$ cat src/rtl/uart_rx.sv
// uart_rx: UART receiver, 8 data bits LSB-first, one stop bit, mid-bit sampling.
// Define UART_RX_PARITY_EN for 8E1 framing with parity_err; otherwise 8N1.
//
// state     | meaning
// IDLE      | line idle, waiting for rx_s to fall
// START     | timing to start-bit centre, rejecting glitches
// DATA      | sampling 8 data bits at bit centres
// PARITY    | sampling even-parity bit (UART_RX_PARITY_EN only)
// STOP      | sampling stop bit, then one cycle to deliver result
// WAIT_IDLE | framing error seen, waiting for line to return high
module uart_rx #(
  parameter int CLKS_PER_BIT = 5208,
  parameter int HALF_BIT     = CLKS_PER_BIT / 2
) (
  input  logic       clk_in,
  input  logic       reset,
  input  logic       rx_in,
  output logic [7:0] rx_data,
  output logic       rx_valid,
  output logic       frame_err,
  output logic       parity_err,
  output logic       busy
);

  localparam logic [12:0] BIT_TC  = 13'(CLKS_PER_BIT - 1);
  localparam logic [12:0] HALF_TC = 13'(HALF_BIT - 1);

  typedef enum logic [2:0] {
    IDLE      = 3'd0,
    START     = 3'd1,
    DATA      = 3'd2,
`ifdef UART_RX_PARITY_EN
    PARITY    = 3'd3,
`endif
    STOP      = 3'd4,
    WAIT_IDLE = 3'd5
  } state_t;

  state_t      state, state_nxt;
  logic [1:0]  sync;
  logic        rx_s;
  logic [12:0] cnt;
  logic [2:0]  bit_idx;
  logic [7:0]  shift;
  logic        stop_done, stop_bit;
  logic        bit_tick, half_tick;
  logic        cnt_clr, cnt_run, shift_en, stop_en, deliver_ok, deliver_bad;
`ifdef UART_RX_PARITY_EN
  logic        par_en, par_bad;
`endif

  assign rx_s      = sync[1];
  assign bit_tick  = (cnt == BIT_TC);
  assign half_tick = (cnt == HALF_TC);

  always_ff @(posedge clk_in or posedge reset) begin
    if (reset) sync <= 2'b11;
    else       sync <= {sync[0], rx_in};
  end

  always_ff @(posedge clk_in or posedge reset) begin
    if (reset) state <= IDLE;
    else       state <= state_nxt;
  end

  always_comb begin
    state_nxt   = state;
    cnt_clr     = 1'b0;
    cnt_run     = 1'b0;
    shift_en    = 1'b0;
    stop_en     = 1'b0;
    deliver_ok  = 1'b0;
    deliver_bad = 1'b0;
`ifdef UART_RX_PARITY_EN
    par_en      = 1'b0;
`endif
    case (state)
      IDLE: begin
        if (!rx_s) begin
          state_nxt = START;
          cnt_clr   = 1'b1;
        end
      end
      START: begin
        cnt_run = 1'b1;
        if (half_tick) begin
          cnt_clr   = 1'b1;
          state_nxt = rx_s ? IDLE : DATA;
        end
      end
      DATA: begin
        cnt_run = 1'b1;
        if (bit_tick) begin
          cnt_clr  = 1'b1;
          shift_en = 1'b1;
          if (bit_idx == 3'd7) begin
`ifdef UART_RX_PARITY_EN
            state_nxt = PARITY;
`else
            state_nxt = STOP;
`endif
          end
        end
      end
`ifdef UART_RX_PARITY_EN
      PARITY: begin
        cnt_run = 1'b1;
        if (bit_tick) begin
          cnt_clr   = 1'b1;
          par_en    = 1'b1;
          state_nxt = STOP;
        end
      end
`endif
      STOP: begin
        cnt_run = !stop_done;
        // Result is delivered the cycle after the stop sample.
        if (stop_done) begin
          if (stop_bit) begin
            deliver_ok = 1'b1;
            state_nxt  = IDLE;
          end else begin
            deliver_bad = 1'b1;
            state_nxt   = WAIT_IDLE;
          end
        end else if (bit_tick) begin
          cnt_clr = 1'b1;
          stop_en = 1'b1;
        end
      end
      WAIT_IDLE: begin
        if (rx_s) state_nxt = IDLE;
      end
      default: state_nxt = IDLE;
    endcase
  end

  always_ff @(posedge clk_in or posedge reset) begin
    if (reset) begin
      cnt       <= 13'd0;
      bit_idx   <= 3'd0;
      shift     <= 8'h00;
      stop_done <= 1'b0;
      stop_bit  <= 1'b0;
    end else begin
      if (cnt_clr)      cnt <= 13'd0;
      else if (cnt_run) cnt <= cnt + 13'd1;
      if (state == IDLE)  bit_idx <= 3'd0;
      else if (shift_en)  bit_idx <= bit_idx + 3'd1;
      if (shift_en) shift <= {rx_s, shift[7:1]};
      if (stop_en) begin
        stop_bit  <= rx_s;
        stop_done <= 1'b1;
      end else if (deliver_ok || deliver_bad) begin
        stop_done <= 1'b0;
      end
    end
  end

  always_ff @(posedge clk_in or posedge reset) begin
    if (reset) begin
      rx_data   <= 8'h00;
      rx_valid  <= 1'b0;
      frame_err <= 1'b0;
      busy      <= 1'b0;
    end else begin
      if (deliver_ok) rx_data <= shift;
      rx_valid  <= deliver_ok;
      frame_err <= deliver_bad;
      busy      <= (state_nxt != IDLE);
    end
  end

`ifdef UART_RX_PARITY_EN
  always_ff @(posedge clk_in or posedge reset) begin
    if (reset) begin
      par_bad    <= 1'b0;
      parity_err <= 1'b0;
    end else begin
      if (par_en) par_bad <= (^shift) ^ rx_s;
      parity_err <= deliver_ok & par_bad;
    end
  end
`else
  assign parity_err = 1'b0;
`endif

endmodule

$ cat config.mk
export PLATFORM = ihp-sg13g2
export DESIGN_NAME = uart_rx
export DESIGN_NICKNAME = d
export VERILOG_FILES = /design/src/rtl/uart_rx.sv
export SDC_FILE = /design/constraint.sdc
export NUM_CORES = 1
export LEC_CHECK = 0
export BUFFER_PORTS_ARGS = -buffer_cell sg13g2_buf_2
export CAP_MARGIN = 5
export CORE_MARGIN = 22
export CORE_UTILIZATION = 29
export CTS_BUF_LIST = sg13g2_buf_4
export DETAILED_ROUTE_END_ITERATION = 16
export MAX_ROUTING_LAYER = Metal4
export PLACE_DENSITY = 0.42
export SLEW_MARGIN = 10
export SYNTH_ARGS = -nofsm -noshare
export SYNTH_HDL_FRONTEND = slang
export SYNTH_SLANG_ARGS = --single-unit
$ cat constraint.sdc
create_clock -name clk_in -period 1.5 [get_ports clk_in]
set_input_delay 0.3 -clock clk_in [delete_from_list [all_inputs] [get_ports clk_in]]
set_output_delay 0.3 -clock clk_in [all_outputs]
set_load 0.1 [all_outputs]
==> flow_summary.json, run 1 <==
{
  "rsz0062_at_grt": "no",
  "register_area_sq_um": 2060,
  "critPathMaxStageDelay_ps": 250,
  "r2r_setup_slack_ps": 210,
  "cts_sinks": 42,
  "diodes": 0,
  "fillers": 806,
  "status": "completed",
  "timing.final.crit_share_pct": 86.2,
  "ant_nets": 0,
  "die_h_um": 155,
  "syn_inst": 185,
  "cp_top_family": "simple AND/OR/NAND/NOR gates",
  "seq_area_frac_synth_pct": 57.2,
  "grt_pass1_wl_um": 8960,
  "insertion_delay_ps": 220,
  "drcViolationCount": 0,
  "slew_headroom_pct": 87.8,
  "crit_type": "reg2reg",
  "maxCapViolations": 0,
  "tightest_slew_ps": 305,
  "pin_count": 15,
  "drt_pass1_iterations": 4,
  "area_growth_pct": 7.97,
  "finalNetCount": 220,
  "hpwl_um": 4110,
  "worstPathRequired_ps": 1600,
  "synth_area_leaders": "dfrbpq_1 57%, mux2_1 8.1%, o21ai_1 4.3%, or3_1 3.5%, a21oi_1 3.5%",
  "yosys_warnings": 1,
  "crit_fanout": 8,
  "cp-end-kind": "register",
  "post_drt_via_cell_ratio": 6.10,
  "synth.ff_latch_count": 42,
  "cts-buffers-inserted": 9,
  "clk_pin_slew_ps": 40,
  "numPortBuffers": 13,
  "cts_tree": "built",
  "cp-start-kind": "register",
  "worstHoldPathType": "in2reg",
  "grt_max_degree": 9,
  "multi_input_area_sq_um": 1360,
  "synthMuxAreaShare_pct": 8.07,
  "antenna_found_initial": 0,
  "die_x_um": 155,
  "cts.path.max_buffers": 2,
  "track_usage_pct": 4.63,
  "wl_per_cell_um": 24.8,
  "yosys.area_share.simple_pct": 18.5,
  "synth.cell_area_sq_um": 3600,
  "postCtsSetupBuffers": 0,
  "cp_cell_sequence": "nand3_1 > nor4_2 > and3_2 > buf_2 > mux2_1",
  "start_util_pct": 29.6,
  "globalplace.congestion": 0.566,
  "cts_hold_buf": 0,
  "clockRootBuffer": "buf_4",
  "die-area_sq_um": 24100,
  "synth_comb_area_leader": "simple AND/OR/NAND/NOR gates",
  "synth.largest_area_cell": "dfrbpq_1",
  "ys_types": 30,
  "finalClockSkew_ps": 4.94,
  "place_area_sq_um": 3720,
  "p_leak_nw": 531,
  "overflow": 0,
  "drt_iter0_drc": 58,
  "synth_top_area_share_pct": 57.2,
  "powerDensity_nw_per_um2": 597,
  "core_sq_um": 12200,
  "syn_nets": 188,
  "fanout_violations": 0,
  "drv_slew": 0,
  "avgSynthCellArea_sq_um": 19.4,
  "critPathBufInv": 1,
  "h-tree-depth": 3,
  "setup_viol": 0,
  "ir_drop_mv": 3.47,
  "ctsResizeCount": 0,
  "routed_wl_um": 5490,
  "dr_total_vias": 1347,
  "rows": 29,
  "tap_cells": 0,
  "drive_above_1_share_pct": 12.7,
  "crit_slowest_cell": "nor4_2",
  "arrival_ps": 1400,
  "final.min_clock_period_ps": 1290,
  "fmax_mhz": 773,
  "final_cell_area_sq_um": 3880,
  "first_global_vias": 1494,
  "synth_compound_area_share_pct": 8.82,
  "synth_xor_xnor_area_share_pct": 2.42,
  "final.setup.tns_ps": 0,
  "final_hold_viol_count": 0,
  "whs_ps": 187
}
cell usage in the layout (no fill, tap or decap), types with 2 or more instances in the layout:
cell,n
and2_1,3
xor2_1,3
nand3_1,6
and4_1,4
nor2b_1,3
buf_2,16
nor3_1,3
xnor2_1,3
a21o_1,2
or2_1,2
o21ai_1,17
nand2_1,10
inv_1,18
buf_1,12
a21oi_1,14
buf_4,9
mux2_1,16
nor2_1,11
dfrbpq_1,42
nand4_1,5
nand2b_1,5
or3_1,10
sequential cells by signal, summed over array words and instances (netlist names):
signal / flops
bit_idx: 3
busy: 1
cnt: 13
frame_err: 1
rx_data: 8
rx_valid: 1
shift: 8
state: 3
stop_bit: 1
stop_done: 1
sync: 2
synthesized netlist by cell type:
library cell / instances
nand2b_1: 5
nand2b_2: 1
xor2_1: 3
buf_8: 3
xnor2_1: 3
tielo: 1
a21o_1: 2
nor2_1: 11
nor2b_1: 3
and3_2: 1
nor4_2: 1
and4_1: 4
nor3_1: 3
dfrbpq_1: 42
nand3_1: 6
or3_1: 10
a21oi_1: 14
or2_1: 2
buf_2: 1
and3_1: 1
a22oi_1: 1
o21ai_1: 17
buf_4: 1
and2_1: 3
nand4_1: 5
nand2_1: 10
buf_1: 2
nor4_1: 1
inv_1: 12
mux2_1: 16
cell type report:
class | count | area share, %
Sequential cell | 42 | 53.0
Multi-Input combinational cell | 123 | 35.0
Timing Repair Buffer | 28 | 5.98
Clock buffer | 9 | 3.36
Inverter | 12 | 1.68
Clock inverter | 6 | 0.841
Tie cell | 1 | 0.187
power by group:
part,internal (mW),total (mW),switching [mW]
Clock,0.232,0.479,0.247
Sequential,1.61,1.65,0.0477
Combinational,0.0729,0.185,0.112
Total,1.91,2.32,0.407
metrics by stage:
stage	setup slack, ps	total power, mW	instances	util (%)
4_1_cts	190	2.35	221	32.0
3_3_place_gp	249	1.85	206	30.6
6_report	206	2.32	221	32.0
2_1_floorplan	260	1.83	185	-
3_5_place_dp	211	1.86	206	30.6
5_1_grt	59.2	2.42	221	32.0
kinds of logic (layout without fill, tap and decap cells):
group,Yosys count,in the layout
AOI/OAI and AO/OA,34,34
xor gates and xnor gates,6,6
buffers and inverters,19,55
DFF,42,42
muxes,16,16
other,1,1
and+or+nand+nor,67,67
worst paths after layout:
kind / startpoint / cells after the start / end
hold reg to reg: sync[0]$_DFF_PP1_ / 0 / sync[1]$_DFF_PP1_
setup / recovery: cnt[2]$_DFFE_PP0P_ / 5 / shift[5]$_DFFE_PP0P_
setup reg to reg: cnt[2]$_DFFE_PP0P_ / 5 / shift[5]$_DFFE_PP0P_
min in group asynchronous: reset / 2 / sync[0]$_DFF_PP1_
max in group asynchronous: reset / 4 / cnt[0]$_DFFE_PP0P_
hold / removal: rx_in / 2 / sync[0]$_DFF_PP1_
routing by layer:
layer | wire length [um] | GRT usage (%)
Metal4 | 43 | 0
Metal5 | 0 | -
Metal2 | 3040 | 8.39
Metal3 | 2410 | 5.30
Power figures use the tool's default switching activity.
==> run 2, diff against run 1 <==
Clock period 1.5 ns to 1.46 ns, I/O delays scaled along.
==> flow_summary.json, run 2 (same netlist as run 1, synthesis figures left out) <==
{
  "post_drt_via_cell_ratio": 6.25,
  "fin_util_pct": 31.9,
  "final.min_clock_period_ps": 1300,
  "start_util_pct": 29.6,
  "drcViolationCount": 0,
  "overflow": 0,
  "largest_register": "cnt",
  "cts_tree": "built",
  "rows": 29,
  "antenna_found_initial": 0,
  "area_growth_pct": 7.77,
  "largest_register_ffs": 13,
  "ant_nets": 0,
  "cts_hold_buf": 0,
  "tap_cells": 0,
  "h-tree-depth": 3,
  "die-area_sq_um": 24100,
  "dp_cells": 205,
  "drt_iter0_drc": 50,
  "ctsResizeCount": 0,
  "clockRootBuffer": "buf_4",
  "final.setup.tns_ps": 0,
  "grt_max_degree": 9,
  "slew_headroom_pct": 88.1,
  "globalplace.congestion": 0.566,
  "dr_wl_metal3_um": 2490,
  "pre_cts_ws_ps": 168,
  "clk_pin_slew_ps": 40,
  "dr_total_vias": 1376,
  "numPortBuffers": 13,
  "ir_drop_mv": 4.00,
  "tightest_slew_ps": 299,
  "hpwl_um": 4170,
  "postCtsSetupBuffers": 0,
  "power_mw": 2.40,
  "cp-end-kind": "register",
  "first_global_vias": 1519,
  "cts-buffers-inserted": 9,
  "grt_pass1_wl_um": 9230,
  "wl_per_cell_um": 25.7,
  "whs_ps": 168,
  "cts_sinks": 42,
  "die_h_um": 155,
  "worstPathRequired_ps": 1570,
  "p_leak_nw": 531,
  "cp-start-kind": "register",
  "timing.final.crit_share_pct": 89.4,
  "crit_fanout": 8,
  "drv_slew": 0,
  "setup_viol": 0,
  "layout_common_cells": "42 x dfrbpq_1, 18 x inv_1, 17 x o21ai_1",
  "drt_pass1_iterations": 4,
  "pin_count": 15,
  "status": "completed",
  "finalClockSkew_ps": 2.62,
  "final_cell_area_sq_um": 3880,
  "cts.path.max_buffers": 2,
  "finalNonFillerCells": 220,
  "r2r-start": "cnt[1]$_DFFE_PP0P_",
  "wl_metal2_um": 3110,
  "track_usage_pct": 4.88,
  "fmax_mhz": 766,
  "maxCapViolations": 0,
  "powerDensity_nw_per_um2": 620,
  "routed-wl-metal4_um": 52,
  "die_x_um": 155,
  "worstHoldPathType": "in2reg",
  "final_common_cell": "dfrbpq_1",
  "crit_start": "cnt[1]$_DFFE_PP0P_",
  "rsz0062_at_grt": "no",
  "crit_type": "reg2reg",
  "reg.largest.list": "cnt x13, rx_data x8, shift x8",
  "place_area_sq_um": 3710,
  "routed_wl_um": 5650,
  "fanout_violations": 0,
  "worstHoldStart": "rx_in",
  "insertion_delay_ps": 230,
  "setup_ws_ps": 155,
  "drive_above_1_share_pct": 12.7,
  "arrival_ps": 1420,
  "final_hold_viol_count": 0,
  "core_sq_um": 12200,
  "diodes": 0,
  "finalNetCount": 219
}
==> run 2: cell count changes in the layout (fill, tap and decap cells not counted), sizes merged <==
cell,delta
buf,-1
==> run 2: final timing paths <==
path	to	slack (ps)	cells after the start
setup / recovery	shift[1]$_DFFE_PP0P_	160	5
hold / removal	sync[0]$_DFF_PP1_	170	2
setup reg to reg	shift[1]$_DFFE_PP0P_	160	5
hold reg to reg	sync[1]$_DFF_PP1_	200	0
max in group asynchronous	cnt[0]$_DFFE_PP0P_	750	3
min in group asynchronous	sync[0]$_DFF_PP1_	410	2
==> run 2: area by class of cell <==
type | instances | area, sq um
multi-input cells | 123 | 1360
clock inverters | 6 | 32.7
clock buffers | 9 | 131
flip-flops and latches | 42 | 2060
inverters | 12 | 65.3
repair buffers | 27 | 225
fillers | 799 | 8280
tie cells | 1 | 7.26
==> run 2: report_power, final <==
part	internal, mW	switching, mW
registers	1.65	0.0514
logic	0.0765	0.118
clock network	0.239	0.270
total	1.97	0.439
==> run 2: metal layers <==
layer	up-vias	GRT usage, %	part of all wire (%)
Metal5	-	-	0
Metal4	0	0	0.92
Metal3	9	5.53	44
Metal2	625	8.91	55
Metal1	742	-	-
==> run 2: worst max-delay path: stages, from the launching register on <==
cell	delay (ps)
dfrbpq_1	210
nand3_1	140
nor4_2	260
and3_2	250
buf_2	150
mux2_1	180
==> run 3, diff against run 2 <==
--- a/config.mk
+++ b/config.mk
@@ -7,3 +7,2 @@
 export LEC_CHECK = 0
-export BUFFER_PORTS_ARGS = -buffer_cell sg13g2_buf_2
 export CAP_MARGIN = 5
@@ -13,4 +12,5 @@
 export DETAILED_ROUTE_END_ITERATION = 16
+export DONT_BUFFER_PORTS = 1
 export MAX_ROUTING_LAYER = Metal4
-export PLACE_DENSITY = 0.42
+export PLACE_DENSITY = 0.41
 export SLEW_MARGIN = 10
==> constraint.sdc (replaced) <==
create_clock -name clk_in -period 1.46 [get_ports clk_in]
set_input_delay 0.219 -clock clk_in [delete_from_list [all_inputs] [get_ports clk_in]]
set_output_delay 0.219 -clock clk_in [all_outputs]
set_load 0.1 [all_outputs]
==> flow_summary.json, run 3 (same netlist as run 1, synthesis figures left out) <==
{
  "cts_hold_buf": 0,
  "cp-start-kind": "register",
  "powerDensity_nw_per_um2": 634,
  "diodes": 0,
  "globalplace.congestion": 0.567,
  "antenna_found_initial": 0,
  "worstHoldPathType": "in2reg",
  "wl_per_cell_um": 26.1,
  "layout_common_cells": "42 x dfrbpq_1, 18 x inv_1, 17 x o21ai_1",
  "ant_nets": 0,
  "post_drt_via_cell_ratio": 6.46,
  "dr_total_vias": 1356,
  "rsz0062_at_grt": "no",
  "tightest_slew_ps": 439,
  "numPortBuffers": 0,
  "setup_viol": 0,
  "cp-end-kind": "register",
  "tap_cells": 0,
  "crit_fanout": 8,
  "grt_max_degree": 9,
  "reg.largest.list": "cnt x13, rx_data x8, shift x8",
  "insertion_delay_ps": 230,
  "dp_cells": 193,
  "cts-buffers-inserted": 9,
  "cts_sinks": 42,
  "h-tree-depth": 3,
  "die_h_um": 155,
  "pre_cts_ws_ps": 143,
  "crit_type": "reg2reg",
  "die-area_sq_um": 24100,
  "pin_count": 15,
  "arrival_ps": 1410,
  "fanout_violations": 0,
  "drcViolationCount": 0,
  "hpwl_um": 4110,
  "finalNonFillerCells": 210,
  "final.setup.tns_ps": 0,
  "start_util_pct": 29.6,
  "final_cell_area_sq_um": 3790,
  "routed_wl_um": 5480,
  "postCtsSetupBuffers": 0,
  "maxCapViolations": 0,
  "largest_register_ffs": 13,
  "p_leak_nw": 537,
  "finalClockSkew_ps": 6.97,
  "final.min_clock_period_ps": 1300,
  "drive_above_1_share_pct": 7.62,
  "finalNetCount": 209,
  "first_global_vias": 1482,
  "cts.path.max_buffers": 2,
  "largest_register": "cnt",
  "drt_iter0_drc": 51,
  "timing.final.crit_share_pct": 88.9,
  "clk_pin_slew_ps": 50,
  "area_growth_pct": 5.30,
  "drv_slew": 0,
  "die_x_um": 155,
  "clockRootBuffer": "buf_4",
  "slew_headroom_pct": 82.5,
  "fin_util_pct": 31.2,
  "place_area_sq_um": 3610,
  "rows": 29,
  "core_sq_um": 12200,
  "final_hold_viol_count": 0,
  "overflow": 0,
  "cts_tree": "built",
  "status": "completed",
  "ctsResizeCount": 0,
  "worstPathRequired_ps": 1570,
  "drt_pass1_iterations": 4,
  "ir_drop_mv": 7.28,
  "track_usage_pct": 4.82,
  "final_common_cell": "dfrbpq_1",
  "fmax_mhz": 771,
  "grt_pass1_wl_um": 9310,
  "setup_ws_ps": 162
}
-- run 3: worst paths after layout --
path                                     from                endpoint  slack [ps]  cells past startpoint
max reg2reg                cnt[1]$_DFFE_PP0P_  bit_idx[1]$_DFFE_PP0P_         160                      6
max                        cnt[1]$_DFFE_PP0P_  bit_idx[1]$_DFFE_PP0P_         160                      6
min                                     rx_in       sync[0]$_DFF_PP1_          30                      1
min in group asynchronous               reset      cnt[6]$_DFFE_PP0P_         250                      1
max in group asynchronous               reset  bit_idx[2]$_DFFE_PP0P_         830                      3
min reg2reg                 sync[0]$_DFF_PP1_       sync[1]$_DFF_PP1_         200                      0
-- run 3: routing by layer --
| metal | up-vias | track usage (%) | wire length [um] |
|---|---|---|---|
| Metal1 | 723 | - | - |
| Metal2 | 625 | 8.89 | 3090 |
| Metal3 | 8 | 5.39 | 2360 |
| Metal4 | 0 | 0 | 25 |
| Metal5 | - | - | 0 |
-- run 3: worst max-delay path: stages (launching register included) --
cell	delay (ps)
dfrbpq_1	210
nand3_1	140
nor4_2	260
and3_2	250
buf_4	140
nand3_1	90
a21oi_1	80
-- run 3: through the flow --
stage               hold WS, ps  power, mW
floorplan                   184       1.88
global placement            186       1.91
detailed placement          186       1.91
CTS                        17.4       2.43
global route               5.49       2.51
finish                     29.1       2.40
-- run 3: report_power, final --
group | switching [mW] | internal, mW | total, mW
clock network | 0.272 | 0.239 | 0.511
registers | 0.0605 | 1.65 | 1.71
logic | 0.108 | 0.0743 | 0.182
-- run 3: layout make-up --
class / count / area [sq um]
Timing Repair Buffer: 17 / 136
Tie cell: 1 / 7.26
Multi-Input combinational cell: 123 / 1360
Inverter: 12 / 65.3
Clock buffer: 9 / 131
Sequential cell: 42 / 2060
Fill cell: 794 / 8370
Clock inverter: 6 / 32.7
